<file path="config.mk">
export PLATFORM = asap7
export DESIGN_NAME = systolic_skew_feeder
export DESIGN_NICKNAME = d
export VERILOG_FILES = /design/src/rtl/systolic_skew_feeder.sv
export SDC_FILE = /design/constraint.sdc
export NUM_CORES = 1
export LEC_CHECK = 0
export BUFFER_PORTS_ARGS = -buffer_cell BUFx4_ASAP7_75t_R
export CAP_MARGIN = 10
export CORE_ASPECT_RATIO = 1.2
export CORE_MARGIN = 1
export CORE_UTILIZATION = 35
export CORNER = WC
export DETAILED_ROUTE_END_ITERATION = 12
export GPL_TIMING_DRIVEN = 0
export PLACE_DENSITY = 0.55
export SKIP_CTS_REPAIR_TIMING = 1
export SLEW_MARGIN = 40
export SYNTH_ARGS = -nofsm -noshare
export SYNTH_HDL_FRONTEND = slang
export SYNTH_SLANG_ARGS = --single-unit
</file>
<file path="constraint.sdc">
# times in ps, capacitances in fF
create_clock -name clk -period 990 [get_ports clk]
set_input_delay 148.5 -clock clk [delete_from_list [all_inputs] [get_ports clk]]
set_output_delay 148.5 -clock clk [all_outputs]
set_load 2 [all_outputs]
</file>
<file path="src/rtl/systolic_skew_feeder.sv">
// Input stage for the 8x8 1-bit systolic array: buffers row vectors in a small
// FIFO and releases each one diagonally skewed so its wavefront enters aligned.

module systolic_skew_feeder #(
  parameter int LANES = 8,
  parameter int DEPTH = 4
) (
  input  logic             clk,
  input  logic             rst,
  input  logic [LANES-1:0] in_data,
  input  logic             in_valid,
  output logic             in_ready,
  input  logic             start,
  input  logic             flush,
  output logic [LANES-1:0] sys_out,
  output logic [LANES-1:0] out_tag,
  output logic             busy,
  output logic             done
);

  localparam int PTR_W = $clog2(DEPTH);
  localparam int CNT_W = PTR_W + 1;

  typedef enum logic [1:0] {
    S_IDLE   = 2'd0,
    S_STREAM = 2'd1,
    S_DRAIN  = 2'd2
  } state_t;

  state_t           state_r;
  logic             busy_r;
  logic             done_r;
  logic [LANES-1:0] mem_r [DEPTH];
  logic [PTR_W-1:0] wr_ptr_r;
  logic [PTR_W-1:0] rd_ptr_r;
  logic [CNT_W-1:0] count_r;

  logic             ready_s;
  logic             push_s;
  logic             pop_s;
  logic             drain_done_s;
  logic [LANES-1:0] stage0_dat_s;
  logic [LANES-1:0] inner_tag_s;

  // Ready never reopens on a same-cycle pop: no bypass path from pop to push.
  always_comb begin
    ready_s = 1'b0;
    if (rst) begin
      ready_s = 1'b0;
    end else if ((count_r < CNT_W'(DEPTH)) && (state_r != S_DRAIN)) begin
      ready_s = 1'b1;
    end else begin
      ready_s = 1'b0;
    end
  end

  // Pop decision, head word into stage 0 of every lane, and drain completion.
  always_comb begin
    pop_s        = 1'b0;
    stage0_dat_s = '0;
    drain_done_s = 1'b0;
    if (((state_r == S_STREAM) || (state_r == S_DRAIN)) && (count_r != '0)) begin
      pop_s        = 1'b1;
      stage0_dat_s = mem_r[rd_ptr_r];
    end else begin
      pop_s        = 1'b0;
      stage0_dat_s = '0;
    end
    // Only final stages may still be occupied: after this edge the tags read all-zero.
    if (!pop_s && (inner_tag_s == '0)) begin
      drain_done_s = 1'b1;
    end else begin
      drain_done_s = 1'b0;
    end
  end

  assign push_s   = in_valid && ready_s;
  assign in_ready = ready_s;
  assign busy     = busy_r;
  assign done     = done_r;

  // FIFO storage; contents are don't-care until written, so no reset.
  always_ff @(posedge clk) begin
    if (push_s) begin
      mem_r[wr_ptr_r] <= in_data;
    end
  end

  // FIFO pointers wrap naturally because DEPTH is a power of two.
  always_ff @(posedge clk or posedge rst) begin
    if (rst) begin
      wr_ptr_r <= '0;
      rd_ptr_r <= '0;
      count_r  <= '0;
    end else begin
      if (push_s) begin
        wr_ptr_r <= wr_ptr_r + PTR_W'(1);
      end
      if (pop_s) begin
        rd_ptr_r <= rd_ptr_r + PTR_W'(1);
      end
      case ({push_s, pop_s})
        2'b10:   count_r <= count_r + CNT_W'(1);
        2'b01:   count_r <= count_r - CNT_W'(1);
        default: count_r <= count_r;
      endcase
    end
  end

  // Control FSM with registered busy/done so both change together with state.
  always_ff @(posedge clk or posedge rst) begin
    if (rst) begin
      state_r <= S_IDLE;
      busy_r  <= 1'b0;
      done_r  <= 1'b0;
    end else begin
      done_r <= 1'b0;
      case (state_r)
        S_IDLE: begin
          if (flush) begin
            state_r <= S_DRAIN;
            busy_r  <= 1'b1;
          end else if (start) begin
            state_r <= S_STREAM;
            busy_r  <= 1'b1;
          end else begin
            state_r <= S_IDLE;
            busy_r  <= 1'b0;
          end
        end
        S_STREAM: begin
          if (flush) begin
            state_r <= S_DRAIN;
          end else begin
            state_r <= S_STREAM;
          end
        end
        S_DRAIN: begin
          if (drain_done_s) begin
            state_r <= S_IDLE;
            busy_r  <= 1'b0;
            done_r  <= 1'b1;
          end else begin
            state_r <= S_DRAIN;
          end
        end
        default: begin
          state_r <= S_IDLE;
          busy_r  <= 1'b0;
        end
      endcase
    end
  end

  // Lane j is a chain of j+1 stages; the last stage drives the array column.
  for (genvar j = 0; j < LANES; j++) begin : g_lane
    logic [j:0] dat_r;
    logic [j:0] tag_r;

    if (j == 0) begin : g_head
      // Single-stage lane: loads the popped bit or a bubble every edge.
      always_ff @(posedge clk or posedge rst) begin
        if (rst) begin
          dat_r <= 1'b0;
          tag_r <= 1'b0;
        end else begin
          dat_r <= stage0_dat_s[0];
          tag_r <= pop_s;
        end
      end
      assign inner_tag_s[0] = 1'b0;
    end else begin : g_chain
      // Multi-stage lane: shifts every edge regardless of state.
      always_ff @(posedge clk or posedge rst) begin
        if (rst) begin
          dat_r <= '0;
          tag_r <= '0;
        end else begin
          dat_r <= {dat_r[j-1:0], stage0_dat_s[j]};
          tag_r <= {tag_r[j-1:0], pop_s};
        end
      end
      assign inner_tag_s[j] = |tag_r[j-1:0];
    end

    assign sys_out[j] = dat_r[j];
    assign out_tag[j] = tag_r[j];
  end

  // Occupancy must never exceed capacity.
  always @(posedge clk) begin
    if (!rst) begin
      assert (count_r <= CNT_W'(DEPTH));
    end
  end

endmodule

</file>
<file path="asap7_excerpts/config.mk">
# Excerpt of asap7/config.mk
# A value set with ?= is a default, which the design's own settings replace.
export DONT_USE_CELLS          = *x1p*_ASAP7* *xp*_ASAP7*
export DONT_USE_CELLS          += SDF* ICG*
export PLACE_DENSITY ?= 0.60
export MIN_ROUTING_LAYER       ?= M2
export MIN_CLK_ROUTING_LAYER   ?= M4
export MAX_ROUTING_LAYER       ?= M7
</file>
<file path="asap7_excerpts/tech.lef">
# Excerpt of asap7/lef/asap7_tech_1x_201209.lef
LAYER M1
  TYPE ROUTING ;
  DIRECTION VERTICAL ;
  PITCH 0.036 ;
  WIDTH 0.018 ;
END M1
LAYER M2
  TYPE ROUTING ;
  DIRECTION HORIZONTAL ;
  WIDTH 0.018 ;
  PITCH 0.045 0.036 ;
END M2
LAYER M3
  TYPE ROUTING ;
  DIRECTION VERTICAL ;
  PITCH 0.036 ;
  WIDTH 0.018 ;
END M3
LAYER M4
  TYPE ROUTING ;
  DIRECTION HORIZONTAL ;
  PITCH 0.048 ;
  WIDTH 0.024 ;
END M4
LAYER M5
  TYPE ROUTING ;
  DIRECTION VERTICAL ;
  PITCH 0.048 ;
  WIDTH 0.024 ;
END M5
LAYER M6
  TYPE ROUTING ;
  DIRECTION HORIZONTAL ;
  PITCH 0.064 ;
  WIDTH 0.032 ;
END M6
LAYER M7
  TYPE ROUTING ;
  DIRECTION VERTICAL ;
  PITCH 0.064 ;
  WIDTH 0.032 ;
  TYPE ROUTING ;
  DIRECTION VERTICAL ;
END M7
# Excerpt of asap7/lef/asap7sc7p5t_28_R_1x_220121a.lef
SITE asap7sc7p5t
  CLASS CORE ;
  SIZE 0.054 BY 0.270 ;
END asap7sc7p5t
</file>
<file path="asap7_excerpts/setRC.tcl">
# Excerpt of asap7/setRC.tcl
# Resistance in kohm and capacitance in fF, per um of wire. Final timing uses extracted values instead.
set_layer_rc -layer M2 -resistance 4.62311E-02 -capacitance 1.84542E-01
set_layer_rc -layer M3 -resistance 3.63251E-02 -capacitance 1.53955E-01
set_layer_rc -layer M4 -resistance 2.03083E-02 -capacitance 1.89434E-01
set_layer_rc -layer M5 -resistance 1.93005E-02 -capacitance 1.71593E-01
set_layer_rc -layer M6 -resistance 1.18619E-02 -capacitance 1.76146E-01
set_layer_rc -layer M7 -resistance 1.25311E-02 -capacitance 1.47030E-01
set_wire_rc -signal -resistance 3.23151E-02 -capacitance 1.73323E-01
set_wire_rc -clock -resistance 5.13971E-02 -capacitance 1.44549E-01
</file>
<file path="asap7_excerpts/cells.lib">
/* An excerpt, not the whole library; the values are those that the flow read. Cells: for some kinds
   of gate, the type with the most instances after synthesis (run 1). It also covers part of the
   worst setup path after synthesis (run 1). Delay tables are given for some arcs of that path. Of
   an arc's conditions, only those that set its delay on the path are kept. All files have the units
   and conditions of the first. Other cells, attributes and tables are omitted. */
/* asap7/lib/NLDM/asap7sc7p5t_INVBUF_RVT_SS_nldm_220122.lib.gz */
library (asap7sc7p5t_INVBUF_RVT_SS_nldm_211120) {
  delay_model : table_lookup;
  capacitive_load_unit (1,ff);
  leakage_power_unit : "1pW";
  time_unit : "1ps";
  voltage_unit : "1V";
  nom_temperature : 100;
  nom_voltage : 0.63;
  operating_conditions (PVT_0P63V_100C) {
    process : 1;
    temperature : 100;
    voltage : 0.63;
  }
  lu_table_template (delay_template_7x7_x1) {
    variable_1 : input_net_transition;
    variable_2 : total_output_net_capacitance;
  }
  cell (BUFx6f_ASAP7_75t_R) {
    area : 0.1458;
    pin (Y) {
      direction : output;
      function : "A";
      timing () {
        related_pin : "A";
        timing_sense : positive_unate;
        timing_type : combinational;
        cell_fall (delay_template_7x7_x1) {
          index_1 ("5, 10, 20, 40, 80, 160, 320");
          index_2 ("2.88, 5.76, 11.52, 23.04, 46.08, 92.16, 184.32");
          values ( \
            "23.4347, 26.8166, 32.4494, 42.4492, 61.4884, 99.0754, 174.014", \
            "25.3251, 28.6431, 34.2268, 44.2316, 63.2571, 100.827, 175.808", \
            "28.8082, 32.1925, 37.8381, 47.8333, 66.8814, 104.484, 179.415", \
            "35.6888, 39.0962, 44.7122, 54.6717, 73.7153, 111.175, 186.126", \
            "45.8207, 49.4843, 55.4354, 65.6246, 84.6795, 122.125, 197.015", \
            "59.1864, 63.2342, 69.599, 80.1976, 99.4632, 136.81, 211.456", \
            "76.2117, 80.7925, 87.8708, 99.0524, 118.571, 156.154, 230.7" \
          );
        }
      }
    }
    pin (A) {
      direction : input;
      capacitance : 1.11924;
      rise_capacitance : 1.11924;
      fall_capacitance : 1.11802;
    }
  }
  cell (INVx1_ASAP7_75t_R) {
    area : 0.04374;
    leakage_power () {
      value : 707.158;
    }
    pin (Y) {
      direction : output;
      function : "!A";
    }
    pin (A) {
      direction : input;
      capacitance : 0.578766;
      rise_capacitance : 0.578766;
      fall_capacitance : 0.578112;
    }
  }
}
/* asap7/lib/NLDM/asap7sc7p5t_OA_RVT_SS_nldm_211120.lib.gz */
library (asap7sc7p5t_OA_RVT_SS_nldm_211120) {
  lu_table_template (delay_template_7x7_x1) {
    variable_1 : input_net_transition;
    variable_2 : total_output_net_capacitance;
  }
  cell (OA211x2_ASAP7_75t_R) {
    area : 0.11664;
    pin (Y) {
      direction : output;
      function : "(A1 * B * C) + (A2 * B * C)";
      timing () {
        related_pin : "B";
        timing_sense : positive_unate;
        timing_type : combinational;
        when : "(A1 * A2 * C)";
        cell_fall (delay_template_7x7_x1) {
          index_1 ("5, 10, 20, 40, 80, 160, 320");
          index_2 ("1.44, 2.88, 5.76, 11.52, 23.04, 46.08, 92.16");
          values ( \
            "52.6754, 58.8834, 68.6641, 84.8274, 114.046, 170.411, 282.341", \
            "54.3689, 60.5942, 70.3764, 86.6268, 115.854, 172.225, 284.156", \
            "57.5715, 63.7942, 73.5612, 89.8033, 119.07, 175.448, 287.356", \
            "64.5959, 70.8144, 80.6286, 96.8584, 126.142, 182.533, 294.458", \
            "79.7972, 85.8514, 95.6142, 111.83, 141.093, 197.478, 309.389", \
            "105.545, 112.206, 122.343, 138.857, 168.102, 224.511, 336.308", \
            "141.372, 148.87, 160.256, 177.742, 207.79, 264.297, 376.009" \
          );
        }
      }
    }
    pin (A1) {
      direction : input;
      capacitance : 0.452518;
      rise_capacitance : 0.450054;
      fall_capacitance : 0.452518;
    }
    pin (A2) {
      direction : input;
      capacitance : 0.481403;
      rise_capacitance : 0.481403;
      fall_capacitance : 0.480953;
    }
    pin (B) {
      direction : input;
      capacitance : 0.364942;
      rise_capacitance : 0.364942;
      fall_capacitance : 0.359935;
    }
    pin (C) {
      direction : input;
      capacitance : 0.375156;
      rise_capacitance : 0.375156;
      fall_capacitance : 0.368269;
    }
  }
}
/* asap7/lib/NLDM/asap7sc7p5t_SEQ_RVT_SS_nldm_220123.lib */
library (asap7sc7p5t_SEQ_RVT_SS_nldm_220123) {
  cell (DFFASRHQNx1_ASAP7_75t_R) {
    area : 0.37908;
    leakage_power () {
      value : 4004.39;
    }
    pin (QN) {
      direction : output;
      function : "IQN";
    }
    pin (CLK) {
      direction : input;
      capacitance : 0.433982;
      rise_capacitance : 0.433982;
      fall_capacitance : 0.433396;
    }
    pin (D) {
      direction : input;
      capacitance : 0.527811;
      rise_capacitance : 0.527811;
      fall_capacitance : 0.521693;
    }
    pin (RESETN) {
      direction : input;
      capacitance : 0.704025;
      rise_capacitance : 0.704025;
      fall_capacitance : 0.701066;
    }
    pin (SETN) {
      direction : input;
      capacitance : 1.02641;
      rise_capacitance : 1.02641;
      fall_capacitance : 1.0259;
    }
    ff (IQN,IQNN) {
      clear : "!SETN";
      clocked_on : "CLK";
      next_state : "!D";
      preset : "!RESETN";
    }
  }
}
/* asap7/lib/NLDM/asap7sc7p5t_SIMPLE_RVT_SS_nldm_211120.lib.gz */
library (asap7sc7p5t_SIMPLE_RVT_SS_nldm_211120) {
  cell (NOR2x1_ASAP7_75t_R) {
    area : 0.08748;
    leakage_power () {
      value : 1352.53;
    }
    pin (Y) {
      direction : output;
      function : "(!A * !B)";
    }
    pin (A) {
      direction : input;
      capacitance : 0.940205;
      rise_capacitance : 0.913092;
      fall_capacitance : 0.940205;
    }
    pin (B) {
      direction : input;
      capacitance : 0.955654;
      rise_capacitance : 0.955654;
      fall_capacitance : 0.953931;
    }
  }
}
</file>
Use of the excerpt's cells after synthesis (run 1)
{"cell_type": "INVx1", "n": 70, "total_area_um2": 3.062}
{"cell_type": "DFFASRHQNx1", "n": 55, "total_area_um2": 20.849}
{"cell_type": "NOR2x1", "n": 33, "total_area_um2": 2.887}
{"cell_type": "OA211x2", "n": 18, "total_area_um2": 2.100}
{"cell_type": "BUFx6f", "n": 4, "total_area_um2": 0.583}
{"cell_type": "types not in the excerpt (22)", "n": 143, "total_area_um2": 20.733}
{"cell_type": "all cells", "n": 323, "total_area_um2": 50.214}

Slew, load and delay along the worst setup path after synthesis (run 1)
Ideal clock, no wire load.
{"block": "synth_launch", "path_type": "input -> register", "port_arrival_ps": 148.5}
{"cell_type": "INVx4", "arc": "A to Y", "edge_in_out": "rise to fall", "input_transition_ps": 0.0, "load_cap_fF": 38.92, "cell_delay_ps": 49.6}
{"cell_type": "OA211x2", "arc": "B to Y", "edge_in_out": "fall to fall", "input_transition_ps": 99.5, "load_cap_fF": 1.12, "cell_delay_ps": 84.7}
{"cell_type": "BUFx6f", "arc": "A to Y", "edge_in_out": "fall to fall", "input_transition_ps": 23.9, "load_cap_fF": 5.48, "cell_delay_ps": 33.2}
{"cell_type": "NAND2x1", "arc": "B to Y", "edge_in_out": "fall to rise", "input_transition_ps": 16.7, "load_cap_fF": 3.66, "cell_delay_ps": 35.8}
{"cell_type": "XNOR2x2", "arc": "B to Y", "edge_in_out": "rise to fall", "input_transition_ps": 62.4, "load_cap_fF": 0.77, "cell_delay_ps": 63.1}
{"cell_type": "XNOR2x2", "arc": "B to Y", "edge_in_out": "fall to rise", "input_transition_ps": 15.7, "load_cap_fF": 0.53, "cell_delay_ps": 42.2}
{"block": "synth_path_end", "t_arrival_ps": 457.1, "required_time_ps": 955.7, "setup_slack_ps": 498.6}

==> results of run 1 <==
## registers in the layout, summed over array words and instances, names as in the netlist
name	flops
done	1
count_r	3
busy	1
g_lane.tag_r	8
mem_r	32
state_r	2
wr_ptr_r	2
g_lane.dat_r	36
rd_ptr_r	2
## worst max path at each step
stage          from    endpoint
2_1_floorplan   rst  count_r[0]
3_3_place_gp    rst    in_ready
3_5_place_dp    rst    in_ready
4_1_cts         rst    in_ready
5_1_grt         rst    in_ready
6_report        rst    in_ready
## report_power, final
group | internal (mW) | switching [mW]
clock | 0.0226 | 0.0256
sequential | 0.140 | 0.0213
combinational | 0.0767 | 0.0554
total | 0.239 | 0.102
## area by class of cell
type                            count  share of cell area, %
Multi-Input combinational cell    138                   22.5
Clock inverter                      5                  0.456
Tap cell                           96                   4.61
Sequential cell                    87                   49.7
Clock buffer                       11                   2.35
Tie cell                           55                   3.96
Timing Repair Buffer               33                   6.02
Inverter                           72                   5.30
Buffer                             25                   5.06
## Yosys cell counts
library cell / n
OR4x1_ASAP7_75t_R: 1
DFFASRHQNx1_ASAP7_75t_R: 55
DFFHQNx1_ASAP7_75t_R: 32
AO21x2_ASAP7_75t_R: 7
AND4x2_ASAP7_75t_R: 2
OR3x1_ASAP7_75t_R: 1
AOI21x1_ASAP7_75t_R: 1
OA21x2_ASAP7_75t_R: 11
INVx3_ASAP7_75t_R: 1
AND4x1_ASAP7_75t_R: 4
OA211x2_ASAP7_75t_R: 18
NOR2x1_ASAP7_75t_R: 33
AND2x2_ASAP7_75t_R: 2
TIEHIx1_ASAP7_75t_R: 1
INVx1_ASAP7_75t_R: 70
BUFx6f_ASAP7_75t_R: 4
AO21x1_ASAP7_75t_R: 27
AND3x1_ASAP7_75t_R: 2
NAND2x1_ASAP7_75t_R: 18
XNOR2x2_ASAP7_75t_R: 7
BUFx2_ASAP7_75t_R: 15
AOI22x1_ASAP7_75t_R: 1
BUFx12f_ASAP7_75t_R: 5
AO32x1_ASAP7_75t_R: 2
AO22x1_ASAP7_75t_R: 1
BUFx3_ASAP7_75t_R: 1
INVx4_ASAP7_75t_R: 1
## placed cells by master (no fill, tap or decap), types with 7 or more instances in the layout
master / netlist / routed
DFFASRHQNx1_ASAP7_75t_R: 55 / 55
BUFx4_ASAP7_75t_R: 0 / 40
BUFx2_ASAP7_75t_R: 15 / 16
NAND2x1_ASAP7_75t_R: 18 / 18
NOR2x1_ASAP7_75t_R: 33 / 33
DFFHQNx1_ASAP7_75t_R: 32 / 32
AO21x1_ASAP7_75t_R: 27 / 27
AO21x2_ASAP7_75t_R: 7 / 7
XNOR2x2_ASAP7_75t_R: 7 / 7
INVx1_ASAP7_75t_R: 70 / 73
TIEHIx1_ASAP7_75t_R: 1 / 55
OA21x2_ASAP7_75t_R: 11 / 11
OA211x2_ASAP7_75t_R: 18 / 18
## layer usage
layer | up-vias | GRT usage, % | wire [µm]
M1 | 1124 | - | -
M2 | 1530 | 10.4 | 299
M3 | 81 | 10.4 | 385
M4 | 28 | 2.33 | 40
M5 | 0 | 1.94 | 24
M6 | 0 | 0 | 0
M7 | - | 0 | 0
## worst reg2reg max path: cells and delay by family (launching register included)
family                 cells  stage delay [ps]
XOR/XNOR                   2              110
buffers and inverters      1               32
AO/OA/AOI/OAI              1               81
AND/OR/NAND/NOR            1               41
flip-flops                 1              124
## kinds of logic (layout without fill, tap and decap cells)
logic type,count (synthesis),count (layout),synth area share (%)
xor gates and xnor gates,7,7,2.24
buffers and inverters,97,146,12.5
DFF,87,87,60.1
and+or+nand+nor,63,63,11.2
AOI/OAI and AO/OA,68,68,13.8
other,1,55,0.0871
## through the flow
stage / cell area (µm²) / std cells
4_1_cts: 60.2 / 520
6_report: 60.7 / 522
5_1_grt: 60.7 / 522
2_1_floorplan: 52.6 / 377
3_3_place_gp: 58.5 / 504
3_5_place_dp: 58.5 / 504
==> results, run 1 <==
- Routability-driven placement finished with a final weighted congestion of a little over 0.5.
- For this run, the slowest stage of the critical path takes about 62 ps.
- The worst hold path stage count is 1.
- The worst setup path is of the input port to output port kind.
- The worst hold path belongs to the class flop to flop.
- The row count is 48.
- The required time at the worst-slack endpoint is around 840 ps.
- The clock sink count is a little under 90.
- The buffer depth of the longest clock path is 2.
- The cell count of the worst reg-to-reg path is 5.
- The worst-case IR drop observed on VDD is a little under 2 mV.
- After detailed routing, the average wire length per cell comes to ~1.4 µm.
- The share of layout cells above drive strength 1 is 28.2%.
- Data on the critical path arrives at its endpoint at around 400 ps.
- The fraction of post-synthesis cell area in the top cell type by area is about two fifths.
- For this run, the number of Yosys warnings is 1.
- The number of diodes is 0.
- The final critical path time including I/O delays and setup is 555 ps.
- The detailed-route DRC error count is 0.
- The slowest stage of the critical path belongs to the cell OA211x2_ASAP7_75t_R.
- Across all setup checks in the final design, the least slack found is between 400 and 500 ps.
- The power density over cell area is ~5600 mW/mm².
- Across all register-to-register paths, the minimum setup slack is approximately 570 ps.
- Among the stages of the critical path, the cell type that occurs most often is BUFx4_ASAP7_75t_R.
- For hold timing, the worst endpoint is g_lane[2].dat_r[2].
- At the pin with the least slew margin, the transition time is ~84 ps.
- The number of filler cells placed in the layout is just over 700.
- After floorplanning, the core was sized to cover ~140 µm².
- The worst clock skew on the final layout is approximately 6.3 ps.
- Dividing the final minimum period by the clock period gives 56.0%.
- The final number of max-transition violations is 0.
- The largest delay contributor family on the critical path is buffers and inverters.
- Across the whole layout, storage elements account for approximately 30 µm².
- In this run the tool buffered the top-level ports with 31 buffer cells.
- The TritonCTS clock tree is done.
- Synthesis instantiated 27 different standard cells from the library.
- After clock tree synthesis, the clock-pin slew on the worst setup and hold paths is between 30 and 40 ps.
- The worst reg2reg path startpoint is count_r[2].
- The area used by multi-input combinational logic is approximately 14 µm².
- The critical path runs through a total of 6 cells.
- The via count of the first global-routing pass was 2,713.
- The detailed-routing iteration count for the pre-antenna-repair pass is 2.
- The run finished with clean final reports.
- Sorting the synthesized cells by area gives the leading types as DFFASRHQNx1_ASAP7_75t_R 42%, DFFHQNx1_ASAP7_75t_R 19%, INVx1_ASAP7_75t_R 6.1%.
- The H-tree was split into 3 levels.
- The worst pin sits at a relative slew slack of between 70 and 80%.
- Summed over all cells, the static leakage comes to between 600 and 700 nW.
- STA classifies the critical path startpoint as an input port.
- The maximum frequency from static timing analysis is 1.80 GHz.
- Setup repair after global routing left no endpoint under its margin.
- The final layout net count is between 400 and 500.
- The number of DRC markers after the initial detailed-route iteration is 65.
- The flip-flop and latch count after synthesis is 87.
- Setup violations remaining at the end of the flow were counted as 0.
- Once the floorplan was initialized, standard cells occupied around 36% of the core.
- The reported max-cap violation count is 0.
- Of all cell types, the one taking the most synthesized area is DFFASRHQNx1_ASAP7_75t_R.
- In this run the worst path has a maximum fanout of 19.
- The startpoint of the worst hold path is g_lane[2].dat_r[1].
- The remaining number of nets flagged by the antenna check after routing is 0.
- The critical path goes through BUFx4, INVx4, BUFx12, OA211x2, BUFx6f, BUFx4.
- The setup total negative slack is 0 ps.
- Entering global routing, the biggest net connects 57 pins.
- The final route contains ~2,800 vias.
- Once layout is complete, the utilization of the core stands at roughly 43%.
- The synthesized netlist occupies a cell area of between 50 and 60 µm².
- In this run the critical register-to-register path is captured at count_r[0].
- The tree is rooted in a BUFx4_ASAP7_75t_R.
- The number of vias per cell after detailed routing is 5.29.
- The number of buffer and inverter instances along the worst setup path is 5.
- The total die area is roughly 200 µm².
- The worst-skew pair later-pin latency is just over 90 ps.
- From left edge to right edge, the die measures 12.9 µm.
- The number of hold violations in the final report is 0.
- The kind of end point of the critical path is an output port.
- On the final layout, the worst hold slack is 61.5 ps.
- In the global route stage, overall resource usage came out at a little over 5%.
- The total overflow left after global routing is 0.
- The global-route wire length before repair is roughly 1200 µm.
- Clock tree synthesis inserted a total of 9 buffers.
- Summing the sequential cell areas from Yosys gives about three fifths of the chip area.
- The vertical die dimension is approximately 15 µm.
- Detailed placement finished with a half-perimeter wire length of between 500 and 600 µm.
- OpenSTA, run right after detailed placement, puts the worst setup slack at ~420 ps.
- Relative to the synthesized area, the layout overhead comes to 21.0%.
- The design draws around 0.34 mW.
- Synthesis produced a netlist whose cell count is 323.
- The average instance in the mapped netlist occupies between 0.15 and 0.2 µm².
- The routed design has ~750 µm of wire.
- The count of boundary I/O pins is 32.
(Power assumes the default switching activity.)
==> run 2: changes to the inputs <==
PLACE_DENSITY = 0.57   (was 0.55)
clock period = 460 ps   (was 990 ps; I/O delays follow)
==> run 2 against run 1 <==
- via count is 3.5% lower
- largest power group unchanged
- wire length is 0.67% lower
- non-clock buffer count is 1 higher
- final cell count is 0.19% lower
- critical path type is now flop to output port
- global-route usage is 0.058 points lower
==> results, run 2 (same netlist as run 1, synthesis figures left out) <==
- The detailed-routing iteration count for the pre-antenna-repair pass is 3.
- The required time at the worst-slack endpoint is 391 ps.
- The number of vias after detailed routing is approximately 2,700.
- Registers are responsible for between 40% and 50% of the overall power.
- The layout has approximately 700 filler cells.
- Counting flops per register, the top entry is g_lane.dat_r.
- The smallest clock period supported by the final layout is computed as 439 ps.
- The type of the worst setup path is flop to output port.
- In the layout the commonest cells are 70 x INVx1_ASAP7_75t_R, 55 x DFFASRHQNx1_ASAP7_75t_R, 55 x TIEHIx1_ASAP7_75t_R, 40 x BUFx4_ASAP7_75t_R, 33 x NOR2x1_ASAP7_75t_R.
- Clock skew on the completed layout was measured at 5.52 ps.
- The die covers about 200 µm².
- The last element of the critical path is in_ready.
- The number of hold violations in the final report is 0.
- Setup repair after global routing left no endpoint under its margin.
- The number of DRC markers after the initial detailed-route iteration is 70.
- In this run the tightest slew margin relative to its limit is between 70% and 80%.
- In the finished design, the share of the clock period the worst path needs comes to between 90% and 100%.
- Dividing total power by cell area gives a power density of roughly 12,000 mW/mm².
- The remaining global-route overflow is 0.
- TritonCTS built the clock tree.
- In this run the register-to-register setup slack is 52 ps.
- The count of boundary I/O pins is 32.
- Setup violations remaining at the end of the flow were counted as 0.
- The longest clock path from root to sink contains 2 buffers.
- The proportion of total power due to net switching is between 30% and 40%.
- Based on the critical path, the design can be clocked at up to 2.28 GHz.
- The portion of total power attributed to the clock network is between 10 and 15%.
- The average routed wire per standard cell is roughly 1.4 µm.
- The post-DP HPWL is ~500 µm.
- Of all nets on the critical path, the largest fanout is 7.
- The H-tree was split into 3 levels.
- The die is between 15 and 20 µm tall.
- Walking the worst path, the cells encountered are OA211x2, BUFx6f, BUFx4.
- The count of nets left with antenna violations once routing finished came out at 0.
- The maximum number of pins on one net before global-route repair is 57.
- The run finished with clean final reports.
- Counting cells, the worst reg-to-reg path comes to 5.
- The floorplan step defined a core boundary enclosing 141 µm².
- The number of clock buffers added by TritonCTS is 9.
- The final number of max-transition violations came to 0.
- The detailed-route DRC error count is 0.
- The reported max-cap violation count is 0.
- On the critical path, the stage with the largest delay is an instance of DFFASRHQNx1_ASAP7_75t_R.
- At the end of routability-driven placement, the weighted congestion stood at between 0.4 and 0.5.
- The count of cell instances traversed by the critical path is 3.
- After clock tree synthesis, the clock-pin slew on the worst setup and hold paths is 36 ps.
- In this run, the combinational gates consume roughly two fifths of the power.
- The via count of the first global-routing pass is 2,695.
- Buffers placed on the I/O ports in this run total 31.
- The share of layout cells above drive strength 1 is around 29%.
- In the routed layout, each cell is associated on average with a via count of 5.12.
- The finished layout holds ~520 standard cells, fillers aside.
- The overall routed net length is about 740 µm.
- Global routing used about 5% of the available tracks.
- The highest cell delay on the worst timing path is 123 ps.
- STA puts the critical path data arrival time at between 300 and 400 ps.
- The critical path launch point type is a flop.
- Final hold analysis gives a worst-case slack of 18.2 ps.
- The layout-stage area growth over the synthesis result is 20.4%.
- The first global-routing pass estimated 1240 µm of wire.
- The number of buffer and inverter instances along the worst setup path is 2.
- The net switching power is about 0.22 mW.
- Once the floorplan was initialized, standard cells occupied between 30% and 40% of the core.
- The largest delay contributor family on the critical path is flip-flops.
- The type of the tightest min-delay check is input port to flop.
- For the worst-skew pair, the clock arrives at the later sink with an insertion delay of approximately 92 ps.
- In this run the critical register-to-register path is captured at count_r[0].
- Internal power comes to between 0.4 and 0.5 mW.
- The floorplan has between 40 and 50 rows.
- The highest ir drop seen on vdd is 4.22 mV.
- The transition at the pin with the smallest max-transition slack is between 80 and 90 ps.
- The root buffer selected by CTS is BUFx4_ASAP7_75t_R.
- The number of instances in the placed design is a little over 500.
- The largest registers in the layout are g_lane.dat_r: 36 flops, mem_r: 32 flops, g_lane.tag_r: 8 flops.
- 0 antenna diodes ended up in the layout.
- The worst setup path is captured at an output port.
- The clock sink count is 87.
- For this design the static power due to leakage is around 600 nW.
- The floorplan step set the die width to 12.9 µm.
- The worst reg2reg path startpoint is count_r[2].
- The first element of the critical path is count_r[2].
- The final layout net count is between 400 and 500.
- The most common library cell in the layout ignoring fill and taps is INVx1_ASAP7_75t_R.
- The register with the most flip-flops in the layout has 36 of them.
==> run 2: cell types whose count changed in the layout (fill, tap and decap cells not counted) <==
cell	change
INVx3_ASAP7_75t_R	-2
BUFx2_ASAP7_75t_R	+2
INVx4_ASAP7_75t_R	+3
INVx1_ASAP7_75t_R	-3
BUFx24_ASAP7_75t_R	-1
==> run 2: layer usage <==
metal	part of all wire (%)	GRT usage [%]	wire, µm
M2	40	10.4	300
M3	51	10.5	377
M4	5.5	1.69	41
M5	3.2	2.15	24
M6	0	0	0
M7	0	0	0
==> run 2: cell type report <==
| class | instances | area [µm²] | area share [%] |
|---|---|---|---|
| sequential | 87 | 30.2 | 49.9 |
| multi-input combinational | 138 | 13.7 | 22.7 |
| timing repair buffer | 34 | 3.73 | 6.18 |
| inverter | 72 | 3.22 | 5.33 |
| buffer | 25 | 3.08 | 5.09 |
| tap | 96 | 2.80 | 4.63 |
| tie | 55 | 2.41 | 3.98 |
| clock buffer | 11 | 1.06 | 1.76 |
| clock inverter | 3 | 0.262 | 0.434 |
==> run 2: worst min-delay path by stage <==
stage | endpoint | start | depth (start not counted) | slack [ps]
floorplan | g_lane[1].dat_r[1] | g_lane[1].dat_r[0] | 1 | 67
global placement | g_lane[4].dat_r[4] | g_lane[4].dat_r[3] | 1 | 67
detailed placement | g_lane[2].dat_r[1] | g_lane[2].dat_r[0] | 1 | 68
CTS | state_r[1] | flush | 2 | 15
global route | mem_r[3][7] | in_data[7] | 2 | 12
finish | state_r[1] | flush | 2 | 18
==> run 2: power by group through the flow <==
| stage | Combinational (mW) | Clock, mW | Sequential [mW] |
|---|---|---|---|
| 2_1_floorplan | 0.232 | 0 | 0.348 |
| 3_3_place_gp | 0.282 | 0 | 0.353 |
| 3_5_place_dp | 0.285 | 0 | 0.354 |
| 4_1_cts | 0.286 | 0.0916 | 0.348 |
| 5_1_grt | 0.302 | 0.0968 | 0.352 |
| 6_report | 0.284 | 0.0890 | 0.347 |
==> run 2: worst reg2reg max path, delay by kind of cell (launching register included) <==
kind / cells / stage delay (ps)
xor+xnor: 2 / 109
compound gates: 1 / 80
buf+inv: 1 / 33
flops: 1 / 123
simple gates: 1 / 41
==> run 2: through the flow <==
step	setup slack (ps)	util (%)	setup TNS, ps	instance area, µm²	total power, mW
after floorplan	48.1	-	0	52.6	0.580
after global placement	-24.7	41.4	-598	58.5	0.635
after detailed placement	-26.8	41.4	-629	58.5	0.639
after CTS	14.6	42.3	0	59.9	0.726
after global routing	3.32	42.7	0	60.4	0.751
final	21.3	42.7	0	60.4	0.720
==> run 3: changes to the inputs <==
CORE_UTILIZATION = 29   (was 35)
PLACE_DENSITY = 0.5   (was 0.57)
==> run 3 against run 2 <==
- global-route usage decreased by 0.54 points
- first-iteration DRC count down 23%
- register-to-register slack got worse by 8 ps
- critical path depth is 5 higher
- sequential cell count stayed put
- largest power group unchanged
- fmax down 0.60%
- final area is 1.1% higher
- clock skew barely moved
==> results, run 3 (same netlist as run 1, synthesis figures left out) <==
- The clock-pin transition on the worst setup and hold timing paths is about 36 ps.
- Grouping stages by cell kind, the critical path spends the most delay in buffers and inverters.
- The largest single stage delay on the critical path is between 50 and 60 ps.
- In the detailed route, the total length drawn on M4 is around 43 µm.
- Global routing consumed, over all layers together, under 10% of the routing resources.
- The die is 16.4 µm tall.
- The number of port buffers is 31.
- For this block, the initial DRC count from the detailed router was 54.
- The signal on the critical path passes through BUFx2, BUFx4, INVx4, BUFx12f, BUFx12f, OA211x2, BUFx6f, BUFx4.
- In the final layout, the registers with the most flip-flops are g_lane.dat_r: 36 flops, mem_r: 32 flops, g_lane.tag_r: 8 flops.
- Entering global routing, the biggest net connects 57 pins.
- At the end of routability-driven placement, the weighted congestion stood at between 0.5 and 0.6.
- The cell leakage power is between 600 and 700 nW.
- The final design utilization is 35.8%.
- Power spread over the standard cell area amounts to roughly 12,000 mW/mm².
- The register with the most flip-flops in the layout has 36 of them.
- At the worst endpoint, the arrival time is ~370 ps.
- CTS built an H-tree with a depth of 3.
- The first global-routing pass estimated around 1300 µm of wire.
- The clock sink count is 87.
- The required time at the worst-slack endpoint is 391 ps.
- The post-DP HPWL is about 520 µm.
- The most common library cell in the layout ignoring fill and taps is INVx1_ASAP7_75t_R.
- The power after layout is 0.735 mW.
- The TritonCTS clock tree is done.
- The average routed wire per standard cell is around 1.5 µm.
- The share of layout cells above drive strength 1 is ~29%.
- The die covers 230 µm².
- The worst setup path is launched from an input port.
- STA classifies the critical path endpoint as an output port.
- Summed over all layers, the global routing overflow is 0.
- At the later pin of the worst-skew pair, clock insertion delay measures around 90 ps.
- For this run, global-route usage on M4 was measured as 1.43%.
- The detailed-routing wirelength on M2 is 319 µm.
- The root buffer selected by CTS is BUFx4_ASAP7_75t_R.
- The number of hold violations in the final report was 0.
- Summing over every cut layer, the via total after detailed routing is ~2,800.
- The finished cells cover between 60 and 70 µm².
- The number of diodes is 0.
- The share of the cycle needed by the critical path after routing is 96.0%.
- The library cell contributing the largest single delay on the critical path is OA211x2_ASAP7_75t_R.
- The first TritonRoute pass finished after 2 iterations.
- Compared with the post-synthesis result, the final layout area differs by 21.7%.
- The via count of the first global-routing pass is between 2,000 and 3,000.
- The type of the tightest min-delay check is input port to flop.
- The M3 layer wire length in the routed design is between 300 and 400 µm.
- Global routing used between 8 and 9% of the available M3 tracks.
- Wires add up to slightly below 800 µm.
- Ranked by flip-flop count, first place goes to g_lane.dat_r.
- The placement-stage worst setup slack is -31.8 ps.
- The most used routing layer is M2.
- The maximum frequency from static timing analysis is approximately 2.3 GHz.
- The critical path in this run is classified as input port to output port.
- The buffer depth of the longest clock path is 2.
- The flow ran to the end, and the final reports show no timing, DRC or antenna violations.
- The region available for standard cell placement spans around 170 µm².
- Setup repair after global routing left no endpoint under its margin.
- The peak fanout along the critical path is 22.
- The count of boundary I/O pins is 32.
- The setup total negative slack is 0 ps.
- After layout, the worst setup slack is around 19 ps.
- The max-slew headroom at the worst pin is approximately 73%.
- The final number of max-transition violations was 0.
- After floorplanning, the core was divided into between 50 and 60 placement rows.
- The detail route stage leaves a number of antenna-violating nets equal to 0.
- TritonCTS created 9 clock buffers.
- IR analysis of the VDD net gives a maximum drop of 2.26 mV.
- The M2 capacity usage during global routing is about a tenth.
- Leaving out fill and tap cells, the most frequent cells in the layout are 70 x INVx1_ASAP7_75t_R, 55 x DFFASRHQNx1_ASAP7_75t_R, 55 x TIEHIx1_ASAP7_75t_R, 40 x BUFx4_ASAP7_75t_R, 33 x NOR2x1_ASAP7_75t_R.
- The final layout net count is approximately 440.
- The placed standard-cell area is 58.8 µm².
- The detailed-route DRC error count is 0.
- In this run the horizontal extent of the chip is roughly 14 µm.
- The initial core utilization is just under 30%.
- The final critical path time including I/O delays and setup is 441 ps.
- The tool flagged a number of max-cap violations equal to 0.
- Across the routed clock network, the largest skew measured is approximately 5.5 ps.
- Setup violations remaining at the end of the flow were counted as 0.
- The number of buffer and inverter instances along the worst setup path is 7.
- The number of vias per cell after detailed routing is just over 5.
- For the pin with the worst max-slew slack, the measured transition is 87.1 ps.
run 3: final timing paths:
check	slack [ps]	end	from	depth (start not counted)
min reg2reg	63	g_lane[3].dat_r[3]	g_lane[3].dat_r[2]	1
min	18	state_r[1]	flush	2
max	19	in_ready	rst	8
max reg2reg	44	count_r[0]	count_r[2]	5
min in group asynchronous	22	g_lane[4].dat_r[3]	rst	3
max in group asynchronous	321	wr_ptr_r[1]	rst	5
run 3: per-stage QoR:
stage / std cells / hold WS (ps)
finish: 533 / 18.1
global route: 533 / 9.98
CTS: 530 / 13.2
detailed placement: 514 / 67.7
global placement: 514 / 67.5
floorplan: 377 / 67.2
run 3: cell type report:
class                           instances  area [µm²]
Fill cell                             812         110
Sequential cell                        87        30.2
Multi-Input combinational cell        138        13.7
Timing Repair Buffer                   34        3.76
Inverter                               72        3.22
Tap cell                              106        3.09
Buffer                                 25        3.08
Tie cell                               55        2.41
Clock buffer                           14        1.52
Clock inverter                          2       0.160
run 3: worst reg2reg max path, stage by stage, from the launching register on:
cell and delay, ps:
DFFASRHQNx1_ASAP7_75t_R 123, OA211x2_ASAP7_75t_R 80, BUFx6f_ASAP7_75t_R 32, NAND2x1_ASAP7_75t_R 43, XNOR2x2_ASAP7_75t_R 67, XNOR2x2_ASAP7_75t_R 43
run 3: where the power goes:
part	internal (mW)	leakage [nW]	total [mW]	switching, mW
Sequential	0.301	226	0.347	0.0461
Clock	0.0468	27.7	0.102	0.0555
Combinational	0.165	354	0.286	0.120
Total	0.513	607	0.735	0.222
run 3: routing by layer:
| layer | part of all wire (%) | up-vias |
|---|---|---|
| M7 | 0 | - |
| M6 | 0 | 0 |
| M5 | 3.7 | 0 |
| M4 | 5.5 | 23 |
| M3 | 50 | 89 |
| M2 | 41 | 1522 |
| M1 | - | 1126 |
